## src/rtl/cla2_stage32_pkg.sv

```systemverilog
// Shared constants and carry-lookahead helpers for the two-stage 32-bit adder.
// The lookahead helpers are written for 4-bit groups (GROUP_W == 4).
package cla2_stage32_pkg;

    localparam int WIDTH      = 32;
    localparam int HALF_W     = 16;
    localparam int GROUP_W    = 4;
    localparam int NUM_GROUPS = HALF_W / GROUP_W;

    // Carries into positions 0..3 of a 4-wide block, fully flattened so no
    // carry ripples from one position to the next.
    function automatic logic [GROUP_W-1:0] lookahead_carries(
        input logic [GROUP_W-1:0] p,
        input logic [GROUP_W-1:0] g,
        input logic               cin
    );
        logic [GROUP_W-1:0] c;
        c[0] = cin;
        c[1] = g[0] | (p[0] & cin);
        c[2] = g[1] | (p[1] & g[0]) | (p[1] & p[0] & cin);
        c[3] = g[2] | (p[2] & g[1]) | (p[2] & p[1] & g[0]) | (p[2] & p[1] & p[0] & cin);
        return c;
    endfunction

    // Block generate: the 4-wide block produces a carry on its own.
    function automatic logic group_generate(
        input logic [GROUP_W-1:0] p,
        input logic [GROUP_W-1:0] g
    );
        return g[3] | (p[3] & g[2]) | (p[3] & p[2] & g[1]) | (p[3] & p[2] & p[1] & g[0]);
    endfunction

endpackage

```

## src/rtl/cla2_stage32_cla16.sv

```systemverilog
// 16-bit two-level carry-lookahead adder: bit-level P/G feed 4-bit groups,
// group P/G feed a second lookahead that yields c4/c8/c12/c16 directly.
module cla16
    import cla2_stage32_pkg::*;
(
    input  logic [HALF_W-1:0] a,
    input  logic [HALF_W-1:0] b,
    input  logic              cin,
    output logic [HALF_W-1:0] sum,
    output logic              cout
);

    logic [HALF_W-1:0]     w_p;
    logic [HALF_W-1:0]     w_g;
    logic [HALF_W-1:0]     w_bitCarry;
    logic [NUM_GROUPS-1:0] w_grpP;
    logic [NUM_GROUPS-1:0] w_grpG;
    logic [NUM_GROUPS-1:0] w_grpCarry;

    assign w_p = a ^ b;
    assign w_g = a & b;

    for (genvar k = 0; k < NUM_GROUPS; k++) begin : g_group
        assign w_grpP[k] = &w_p[k*GROUP_W +: GROUP_W];
        assign w_grpG[k] = group_generate(w_p[k*GROUP_W +: GROUP_W], w_g[k*GROUP_W +: GROUP_W]);
        assign w_bitCarry[k*GROUP_W +: GROUP_W] =
            lookahead_carries(w_p[k*GROUP_W +: GROUP_W], w_g[k*GROUP_W +: GROUP_W], w_grpCarry[k]);
    end

    // Second lookahead level: group carries c0, c4, c8, c12 from group P/G.
    assign w_grpCarry = lookahead_carries(w_grpP, w_grpG, cin);

    // c16 from the group terms, never from the c12 group's internal carries.
    assign cout = group_generate(w_grpP, w_grpG) | ((&w_grpP) & cin);

    assign sum = w_p ^ w_bitCarry;

endmodule

```

## src/rtl/cla2_stage32.sv

```systemverilog
// Two-stage pipelined 32-bit adder producing a registered 33-bit sum.
// Stage 1 adds the low halves and registers the high operands with c16;
// stage 2 adds the high halves using the registered c16 as carry-in.
// Optional macro CLA2_STAGE32_VALID_EN adds in_valid/out_valid; out_sum then
// only updates for valid operand pairs.
module cla2_stage32
    import cla2_stage32_pkg::*;
(
    input  logic             clock,
    input  logic             reset,
    input  logic [WIDTH-1:0] in_a,
    input  logic [WIDTH-1:0] in_b,
`ifdef CLA2_STAGE32_VALID_EN
    input  logic             in_valid,
    output logic             out_valid,
`endif
    output logic [WIDTH:0]   out_sum
);

    logic [HALF_W-1:0] w_lowSum;
    logic              w_lowCout;
    logic [HALF_W-1:0] w_highSum;
    logic              w_highCout;

    logic [HALF_W-1:0] r_lowSum;
    logic              r_c16;
    logic [HALF_W-1:0] r_aHi;
    logic [HALF_W-1:0] r_bHi;
    logic [WIDTH:0]    r_sum;

    cla16 u_lowCla (
        .a    (in_a[HALF_W-1:0]),
        .b    (in_b[HALF_W-1:0]),
        .cin  (1'b0),
        .sum  (w_lowSum),
        .cout (w_lowCout)
    );

    // Stage 1: capture the low half result, c16 and the untouched high operands.
    always_ff @(posedge clock or negedge reset) begin
        if (!reset) begin
            r_lowSum <= '0;
            r_c16    <= 1'b0;
            r_aHi    <= '0;
            r_bHi    <= '0;
        end else begin
            r_lowSum <= w_lowSum;
            r_c16    <= w_lowCout;
            r_aHi    <= in_a[WIDTH-1:HALF_W];
            r_bHi    <= in_b[WIDTH-1:HALF_W];
        end
    end

    cla16 u_highCla (
        .a    (r_aHi),
        .b    (r_bHi),
        .cin  (r_c16),
        .sum  (w_highSum),
        .cout (w_highCout)
    );

`ifdef CLA2_STAGE32_VALID_EN
    logic r_valid1;
    logic r_valid2;

    // Valid pipeline tracking which operand pair occupies each stage.
    always_ff @(posedge clock or negedge reset) begin
        if (!reset) begin
            r_valid1 <= 1'b0;
            r_valid2 <= 1'b0;
        end else begin
            r_valid1 <= in_valid;
            r_valid2 <= r_valid1;
        end
    end

    assign out_valid = r_valid2;

    // Stage 2: register the full sum only for a valid pair, otherwise hold.
    always_ff @(posedge clock or negedge reset) begin
        if (!reset) begin
            r_sum <= '0;
        end else if (r_valid1) begin
            r_sum <= {w_highCout, w_highSum, r_lowSum};
        end
    end
`else
    // Stage 2: register carry-out, high half and the delayed low half.
    always_ff @(posedge clock or negedge reset) begin
        if (!reset) begin
            r_sum <= '0;
        end else begin
            r_sum <= {w_highCout, w_highSum, r_lowSum};
        end
    end
`endif

    assign out_sum = r_sum;

endmodule

```

## config.mk

```make
export PLATFORM = ihp-sg13g2
export DESIGN_NAME = cla2_stage32
export DESIGN_NICKNAME = d
export VERILOG_FILES = /design/src/rtl/cla2_stage32_pkg.sv /design/src/rtl/cla2_stage32_cla16.sv /design/src/rtl/cla2_stage32.sv
export SDC_FILE = /design/constraint.sdc
export NUM_CORES = 1
export LEC_CHECK = 0
export ABC_AREA = 1
export CAP_MARGIN = 20
export CELL_PAD_IN_SITES_DETAIL_PLACEMENT = 0
export CELL_PAD_IN_SITES_GLOBAL_PLACEMENT = 1
export CORE_MARGIN = 20
export CORE_UTILIZATION = 40
export CTS_CLUSTER_SIZE = 6
export DETAILED_ROUTE_END_ITERATION = 8
export DONT_BUFFER_PORTS = 1
export MAX_ROUTING_LAYER = Metal4
export PLACE_DENSITY_LB_ADDON = 0.1
export SYNTH_ARGS = -nofsm -noshare
export SYNTH_HDL_FRONTEND = slang
export SYNTH_SLANG_ARGS = --single-unit
```

## constraint.sdc

```tcl
create_clock -name clock -period 6.6 [get_ports clock]
set_clock_uncertainty 0.05 [all_clocks]
set_input_delay 1.98 -clock clock [delete_from_list [all_inputs] [get_ports clock]]
set_output_delay 1.98 -clock clock [all_outputs]
set_load 0.05 [all_outputs]
```

# [Yosys cells after proc, flatten, opt, wreduce, memory -nomap -nowiden]
# Index checks and enable logic that the tools add are counted.
[op_classes] bitwise_logic=222 n_reduce_logical=8
[ops] operator="bitwise AND 1 bit" n=131
[ops] operator="OR 1 bit" n=85
[ops] operator="bitwise XOR 16 bit" n=4
[ops] operator="bitwise AND 16 bit" n=2
[ops] operator="AND reduction 4 bit" n=7
[ops] operator="AND reduction 16 bit" n=1
[word_totals] register_bits=82 output_inout_bits=33 elab_cells=235

# [Logic depth before layout (Yosys ltp)]
# Gate-level depths: netlist of the first run.
[logic_depth] depth_word=12 depth_mapped=25

# [Cells and area by module]
# Synthesis of the first run repeated with hierarchy kept, for this count alone.
[unflattened] cells_unflattened=257 hier_area_um2=5824.2
[modules_own_cells] module="cla2_stage32" instances=1 cells_each=83 area_per_inst_um2=4024.3 seq_area_each_um2=4017.1
[modules_own_cells] module="cla16" instances=2 cells_each=87 area_per_inst_um2=899.9 seq_area_each_um2=0.0

# [Worst setup path after synthesis of the first run]
# No wires, ideal clock.
[synth_timing] path_kind="input-to-reg" start="in in_b[0]" end="reg r_lowSum[15]" setup_time_ns=0.124 t_arrival_ns=3.335 required_ns=6.426 setup_slack_ns=3.091 stages=23 n_path_buf=0 cell_sequence="nand2_2 -> o21ai_1 -> nand2_1 -> nand2_1 -> nand2_1 -> nand2_2 -> nand2_1 -> nand2_1 -> nand2_1 -> nand2_2 -> nand2_1 -> nand2_1 -> nand2_1 -> nand2_2 -> nand2_2 -> nand3_1 -> nand3_1 -> nand3_1 -> nand3_1 -> nand3_1 -> nand3_1 -> nand2_2 -> xnor2_1"
[synth_between] elab_chain_cells=8
[synth_lines] item="from (decl)" line_no="cla2_stage32.sv:12" rtl="input logic [WIDTH-1:0] in_b,"
[synth_lines] item="bitwise AND 16 bit" line_no="cla2_stage32_cla16.sv:21" rtl="assign w_g = a & b;"
[synth_lines] item="bitwise AND 1 bit" line_no="cla2_stage32_pkg.sv:30" rtl="return g[3] | (p[3] & g[2]) | (p[3] & p[2] & g[1]) | (p[3] & p[2] & p[1] & g[0]);"
[synth_lines] item="OR 1 bit" line_no="cla2_stage32_pkg.sv:30"
[synth_lines] item="bitwise AND 1 bit" line_no="cla2_stage32_pkg.sv:21" rtl="c[3] = g[2] | (p[2] & g[1]) | (p[2] & p[1] & g[0]) | (p[2] & p[1] & p[0] & cin);"
[synth_lines] item="OR 1 bit" line_no="cla2_stage32_pkg.sv:21"
[synth_lines] item="bitwise AND 1 bit" line_no="cla2_stage32_pkg.sv:21"
[synth_lines] item="OR 1 bit" line_no="cla2_stage32_pkg.sv:21"
[synth_lines] item="bitwise XOR 16 bit" line_no="cla2_stage32_cla16.sv:36" rtl="assign sum = w_p ^ w_bitCarry;"
[synth_lines] item="named net u_lowCla.sum[15]" line_no="cla2_stage32_cla16.sv:9" rtl="output logic [HALF_W-1:0] sum,"
[synth_lines] item="to (signal assigned)" line_no="cla2_stage32.sv:47" rtl="r_lowSum <= w_lowSum;"
[synth_lines] item="to (decl)" line_no="cla2_stage32.sv:25" rtl="logic [HALF_W-1:0] r_lowSum;"
# The timed path passes the listed nets, and every way through them passes these cells.

# [Final worst setup path of the first run]
# Ends and elaborated chain as after synthesis.

==> out/results.ini, run 1 <==
[sta]
drv_fanout = 1
clock.fmax_mhz = 301
worst_pin_slew_ps = 243
fin_crit_sh_pct = 50.3
min_period_ps = 3320
maxSlewViolCount = 0
timing.hold.ws_ps = 143
slew_headroom_pct = 90.3
hold_violations = 0
fin_setup_tns_ps = 0
setup_viol = 0
rsz0062_at_grt = no

[logic_synthesis]
ys_seq_area_share_pct = 69.4
synth_nets = 326
synth_top_area_share_pct = 69.4
synth_flop_cell = dfrbpq_1
yosysTopAreaCell = dfrbpq_1
avgSynthCellArea_sq_um = 22.3
synth_commonest_cells = dfrbpq_1 (82), nand2_1 (62), xor2_1 (33), nand2_2 (21), nand3_1 (15)
yosysMostFrequentCell = dfrbpq_1
ys_ff_latch = 82
syn_inst = 260
synthTopCellsByArea = dfrbpq_1 (69%), xor2_1 (8.3%), nand2_1 (7.8%)
synth_area_sq_mm = 0.00579
ys_warn_count = 1
synthDistinctLibCells = 16

[floorplan]
die_h_microns = 160
n_tap_cell = 0
die_w_microns = 160
rows = 31
initial_core_util_pct = 41.2
coreArea_sq_mm = 0.0141
num_io_pins = 99
die_area_sq_mm = 0.0257

[finish]
drive_above_1_share_pct = 14.8
finalCoreUtilization_pct = 44.5
final_net_count = 345
ff_latch_area_sq_mm = 0.00402
multi_input_area_sq_mm = 0.00175
fillers = 790
antenna_cells = 0
area_delta_synth_final_pct = 8.09
stdcell_area_sq_mm = 0.00626

[outcome]
violations = fanout limit
status = finished, violations left

[setup_path]
worstPathRequired_ps = 6760
critPathLaunchType = input port
endpoint_kind = flip-flop
reg2reg_slack_ps = 4660
cp_data_arrival_time_ps = 3480
crit_fanout = 3
crit_type = in2reg

[drt]
dr.pass1.iters = 4
vias = 1570
drc = 0
drt-wirelength-per-cell_microns = 27.3
drtIter0Drc = 31
via_per_inst = 5.40
drt-total-wl_microns = 7950
detail-route-antenna-nets = 0

[clock_tree]
clk_pin_slew_ps = 30
cts_resized = 0
clock_sinks = 82
clk_latency_ps = 340
post-cts-setup-buffers = 0
htree_levels = 4
cts_made_buffers = 17
cts_tree = done
cts-root-buf = buf_4
cts_buffer_depth = 2
hold_buffers = 0

[grt]
grt_pass1_vias = 1730
antenna_found_initial = 0
grt_max_degree = 83
grt_pass1_wl_microns = 12200
grt_use_total_pct = 6.35
overflow = 0

[pwr]
peakVddDrop_mv = 2.29
power_density_mw_per_mm2 = 189
p_leak_nw = 530

[placed_design]
place_area_sq_mm = 0.00579
portBuffers = 0
place_congestion = 0.679
dp_hpwl_microns = 5790

[run]
maxCapViolations = 0

[min_path]
worstHoldPathType = reg2reg

==> logic make-up (layout without fill, tap and decap cells) <==
kind of cell / count (synthesis) / count (layout) / share of synthesized area (%)
AND/OR/NAND/NOR: 121 / 121 / 17.7
XOR/XNOR: 44 / 44 / 11.0
flip-flops: 82 / 82 / 69.4
AO/OA/AOI/OAI: 9 / 9 / 1.41
buffers and inverters: 4 / 35 / 0.470
==> area by class of cell <==
class | count | share of cell area (%)
sequential | 82 | 64.2
clock inverter | 14 | 1.22
clock buffer | 17 | 6.26
multi-input combinational | 174 | 27.9
inverter | 4 | 0.435
==> routing by layer <==
metal / up-vias / wire, microns / GRT usage, %
Metal5: - / 0 / -
Metal4: 0 / 0 / 0
Metal3: 0 / 3500 / 7.14
Metal2: 631 / 4450 / 11.7
Metal1: 939 / - / -
==> final timing paths <==
path | from | to | depth (start not counted)
worst max-delay path | in_b[0] | r_lowSum[15] | 23
worst min-delay path | r_lowSum[4] | out_sum[4] | 0
min in group asynchronous | reset | out_sum[32] | 0
worst min register to register | r_lowSum[4] | out_sum[4] | 0
max in group asynchronous | reset | out_sum[1] | 0
worst max register to register | r_aHi[0] | out_sum[30] | 22
==> critical path, stage by stage <==
cell     delay, ps
nand2_2         50
o21ai_1        140
nand2_1         70
nand2_1         60
nand2_1         60
nand2_2         40
nand2_1         50
nand2_1         60
nand2_1         60
nand2_2         40
nand2_1         50
nand2_1         50
nand2_1         60
nand2_2         50
nand2_2         50
nand3_1         60
nand3_1         70
nand3_1         60
nand3_1        120
nand3_1         80
nand3_1        100
nand2_2         50
xnor2_1         80
==> stage by stage <==
step / setup slack, ps / power [mW] / instances
2_1_floorplan: 3090 / 0.860 / 260
3_3_place_gp: 2940 / 0.875 / 260
3_5_place_dp: 2930 / 0.875 / 260
4_1_cts: 3280 / 1.20 / 291
5_1_grt: 2950 / 1.23 / 291
6_report: 3280 / 1.18 / 291
==> layout by cell type, fill, tap and decap left out, drive strengths merged <==
master	n
xnor2	11
inv	18
or2	10
and2	1
dfrbpq	82
o21ai	2
nand3	15
nor2b	8
xor2	33
a21oi	7
nand2	83
buf	17
nor2	4
==> where the power goes <==
group | switching, mW | total [mW] | internal (mW)
sequential | 0.0775 | 0.816 | 0.738
clock | 0.128 | 0.317 | 0.189
combinational | 0.0246 | 0.0504 | 0.0257
==> registers in the layout, indices dropped and copies added (netlist names) <==
name / cells
r_bHi: 16
r_aHi: 16
r_lowSum: 16
out_sum: 33
r_c16: 1
Note: power is estimated with default switching activity, not from simulation.
==> run 2, diff against run 1 <==
clock period = 2.7 ns   (was 6.6 ns; I/O delays follow)
==> run 2 against run 1 <==
Compared with the run above: the flow still finishes with violations (fanout limit); worst setup slack lost 2700 ps; critical path depth is the same; sequential power grew 140%; non-clock buffer count is the same; first-iteration DRC count grew 94%; cell area is the same; global-route usage is essentially flat; worst hold slack lost 2.0 ps; highest routed layer is now Metal4.
==> out/results.ini, run 2 (same netlist as run 1, synthesis figures left out) <==
[setup_path]
cp_data_arrival_time_ps = 2310
worstPathRequired_ps = 2860
crit_fanout = 3
cpMostUsedCell = nand2_1
crit_buf_inv = 0
r2r_cells = 22
reg2reg_slack_ps = 760
cp-startpoint = in_b[0]
critical-path-slowest-cell = o21ai_1
crit_type = in2reg
cpPeakStageDelay_ps = 140
r2r_end = out_sum[30]
r2r-start = r_c16
critPathLaunchType = input port
worstPathCellList = nand2_2 -> o21ai_1 -> nand2_1 -> nand2_1 -> nand2_1 -> nand2_2 -> nand2_1 -> nand2_1 -> nand2_1 -> nand2_2 -> nand2_1 -> nand2_1 -> nand2_1 -> nand2_2 -> nand2_2 -> nand3_1 -> nand3_1 -> nand3_1 -> nand3_1 -> nand3_1 -> nand3_1 -> nand2_2 -> xnor2_1
endpoint_kind = flip-flop
crit_family = simple AND/OR/NAND/NOR gates

[pwr]
total_power_mw = 2.89
power_density_mw_per_mm2 = 462
p_leak_nw = 531
peakVddDrop_mv = 4.17

[sta]
maxSlewViolCount = 0
timing.hold.ws_ps = 141
slew_headroom_pct = 90.3
fin_crit_sh_pct = 79.7
clock.fmax_mhz = 465
rsz0062_at_grt = no
fin_setup_tns_ps = 0
hold_violations = 0
min_period_ps = 2150
drv_fanout = 1
worst_pin_slew_ps = 242
finalWorstSetupSlack_ps = 549
setup_viol = 0

[floorplan]
die_h_microns = 160
num_io_pins = 99
die_w_microns = 160
n_tap_cell = 0
initial_core_util_pct = 41.2
coreArea_sq_mm = 0.0141
rows = 31
die_area_sq_mm = 0.0257

[grt]
grt_use_total_pct = 6.39
grt_max_degree = 83
grt_pass1_vias = 1748
overflow = 0
grt_pass1_wl_microns = 12200
antenna_found_initial = 0

[clock_tree]
clk_pin_slew_ps = 30
cts_resized = 0
htree_levels = 4
cts-root-buf = buf_4
post-cts-setup-buffers = 0
cts_tree = done
clk_latency_ps = 340
hold_buffers = 0
clock_sinks = 82
cts_made_buffers = 17
cts_buffer_depth = 2

[drt]
detail-route-antenna-nets = 0
drc = 0
via_per_inst = 5.44
vias = 1582
dr.pass1.iters = 4
drt-wirelength-per-cell_microns = 27.3
drtIter0Drc = 60
drt-total-wl_microns = 7950

[finish]
final_cell_mix = dfrbpq_1 (82), nand2_1 (62), xor2_1 (33)
finalNonFillerCells = 291
largest_reg_flops = 33
area_delta_synth_final_pct = 8.09
drive_above_1_share_pct = 14.8
antenna_cells = 0
final_common_cell = dfrbpq_1
fillers = 788
final_net_count = 345

[min_path]
hp-start = r_lowSum[4]
worstHoldPathType = reg2reg
hold_path_end = out_sum[4]
hold_path_depth = 0

[placed_design]
placed_cells = 260
place_ws_ps = 199
dp_hpwl_microns = 5770
portBuffers = 0
place_congestion = 0.679

[run]
maxCapViolations = 0

[outcome]
status = finished, violations left
violations = fanout limit

## run 2: layer usage
layer / global-route usage, % / wire length, microns / up-vias
Metal5: - / 0 / -
Metal4: 0 / 10 / 0
Metal3: 7.28 / 3500 / 4
Metal2: 11.6 / 4440 / 639
Metal1: - / - / 939
## run 2: final cells by class
| type | count | area, sq um | share of cell area [%] |
|---|---|---|---|
| flip-flops and latches | 82 | 4020 | 64.2 |
| multi-input cells | 174 | 1750 | 27.9 |
| clock buffers | 17 | 392 | 6.26 |
| clock inverters | 14 | 76.2 | 1.22 |
| inverters | 4 | 27.2 | 0.435 |
## run 2: per-stage QoR
stage / cell area (sq um) / utilization (%)
floorplan: 5790 / -
global placement: 5790 / 41.2
detailed placement: 5790 / 41.2
CTS: 6260 / 44.5
global route: 6260 / 44.5
finish: 6260 / 44.5
## run 2: worst max path at each step
stage | end | depth (start not counted)
final | r_lowSum[15] | 23
after global routing | r_c16 | 24
after CTS | r_lowSum[15] | 23
after detailed placement | r_lowSum[15] | 23
after global placement | r_lowSum[15] | 23
after floorplan | r_lowSum[15] | 23
## run 2: report_power, final
part           switching (mW)  total (mW)  internal (mW)
Combinational          0.0604       0.123         0.0629
Sequential              0.189        1.99           1.80
Clock                   0.312       0.775          0.462
==> run 3, diff against run 2 <==
clock period = 2 ns   (was 2.7 ns; I/O delays follow)
==> run 3 against run 2 <==
Compared with the run above: register-to-register slack lost 670 ps; global-route usage shrank 0.27 points; cell area grew 2.8%; the run still ends with fanout limit unresolved; sequential share of layout area shrank 1.7 points; non-clock buffer count grew 20; first-iteration DRC count grew 6.7%; worst setup slack lost 460 ps; utilization grew 1.3 points; highest routed layer unchanged; worst hold slack gained 2.4 ps; total power grew 36%; final cell count grew 6.9%; die area is the same.
==> out/results.ini, run 3 (same netlist as run 1, synthesis figures left out) <==
[outcome]
status = finished, violations left
violations = fanout limit

[setup_path]
crit_fanout = 3
worstPathRequired_ps = 2170
endpoint_kind = flip-flop
crit_type = reg2reg
cp_data_arrival_time_ps = 2080
critPathLaunchType = flip-flop

[grt]
overflow = 0
grt_use_total_pct = 6.12
grt_pass1_vias = 1742
antenna_found_initial = 0
grt_pass1_wl_microns = 11800
grt_max_degree = 83

[drt]
drt-total-wl_microns = 7920
drtIter0Drc = 64
drc = 0
dr.pass1.iters = 3
vias = 1652
detail-route-antenna-nets = 0
drt-wirelength-per-cell_microns = 25.5
via_per_inst = 5.31

[finish]
area_delta_synth_final_pct = 11.2
finalCoreUtilization_pct = 45.8
final_common_cell = dfrbpq_1
antenna_cells = 0
largest_reg_flops = 33
final_net_count = 365
final_cell_mix = dfrbpq_1 (80), nand2_1 (54), xor2_1 (33)
drive_above_1_share_pct = 17.0
stdcell_area_sq_mm = 0.00644
finalNonFillerCells = 311

[placed_design]
placed_cells = 268
portBuffers = 0
place_area_sq_mm = 0.00588
place_congestion = 0.668
dp_hpwl_microns = 5900

[pwr]
power_density_mw_per_mm2 = 609
p_int_mw = 3.16
pwr-share-clk_pct = 26.5
peakVddDrop_mv = 12.5
pwr-share-seq_pct = 68.7
swShare_pct = 19.4
p_leak_nw = 516
power_frac_comb_pct = 4.8
power.switching_uw = 762

[sta]
slew_headroom_pct = 90.2
clock.fmax_mhz = 524
rsz0062_at_grt = yes
setup_viol = 0
worst_pin_slew_ps = 247
drv_fanout = 1
min_period_ps = 1910
maxSlewViolCount = 0
hold_violations = 0
fin_crit_sh_pct = 95.5

[floorplan]
die_w_microns = 160
n_tap_cell = 0
num_io_pins = 99
coreArea_sq_mm = 0.0141
die_area_sq_mm = 0.0257
die_h_microns = 160
initial_core_util_pct = 41.2
rows = 31

[min_path]
worstHoldPathType = reg2reg

[clock_tree]
cts_tree = done
cts-root-buf = buf_4
htree_levels = 4
cts_made_buffers = 17
clk_pin_slew_ps = 30
cts_buffer_depth = 2
clk_latency_ps = 330
clock_sinks = 82

[run]
maxCapViolations = 0

-- run 3: changes by cell type in the layout (fill, tap and decap cells not counted), sizes merged --
cell | previous run | this run
buf | 17 | 37
-- run 3: final cells by class --
class                           instances  area, sq um
Inverter                                4         27.2
Fill cell                             811         7630
Clock inverter                         14         76.2
Timing Repair Buffer                   20          145
Clock buffer                           17          392
Sequential cell                        82         4020
Multi-Input combinational cell        174         1770
-- run 3: routing by layer --
metal | up-vias | track usage, % | routed length, microns
Metal3 | 2 | 7.15 | 3520
Metal4 | 0 | 0 | 3
Metal1 | 980 | - | -
Metal5 | - | - | 0
Metal2 | 670 | 10.9 | 4400
-- run 3: power groups by stage --
| stage | Clock [mW] | Combinational, mW | Sequential [mW] |
|---|---|---|---|
| after floorplan | 0 | 0.155 | 2.69 |
| after global placement | 0 | 0.177 | 2.72 |
| after detailed placement | 0 | 0.180 | 2.72 |
| after CTS | 1.08 | 0.181 | 2.70 |
| after global routing | 1.14 | 0.213 | 2.71 |
| final | 1.04 | 0.188 | 2.69 |
-- run 3: path summary, 6_finish.rpt --
path                       slack [ps]  depth (start not counted)   startpoint           to
max                                90                         21     r_aHi[1]  out_sum[30]
min                               140                          0  r_lowSum[4]   out_sum[4]
max reg2reg                        90                         21     r_aHi[1]  out_sum[30]
min reg2reg                       140                          0  r_lowSum[4]   out_sum[4]
max in group asynchronous        1520                          0        reset     r_bHi[5]
min in group asynchronous         320                          0        reset  out_sum[32]
-- run 3: critical path, cell delays in order (launching register included) --
cell and delay [ps]:
dfrbpq_1 190, xor2_1 140, nand2_1 90, nand2_2 40, nand2_2 50, nand3_1 50
nand3_1 110, nand2_2 70, nand2_2 50, nand2_2 40, nand2_2 60, nand3_1 60
nand3_1 110, nand2_2 70, nand2_2 50, nand2_2 40, nand2_2 50, nand3_1 50
nand3_1 130, nand3_1 80, nand3_1 110, nor2b_1 100
-- run 3: repair_timing --
item                                    CTS  global route
gates resized for setup                   0             2
setup buffers                             1            12
endpoints found under the setup margin    1             7
hold buffers                              0             0
pin swaps                                 0             6
endpoints found under the hold margin     0             0
-- run 3: per-stage QoR --
stage	total power, mW	worst slack, ps	hold slack [ps]	setup TNS (ps)
floorplan	2.84	-67.3	134	-133
global placement	2.90	-165	134	-433
detailed placement	2.90	-207	134	-574
CTS	3.96	0.765	142	0
global route	4.07	-143	146	-562
finish	3.92	90.4	143	0
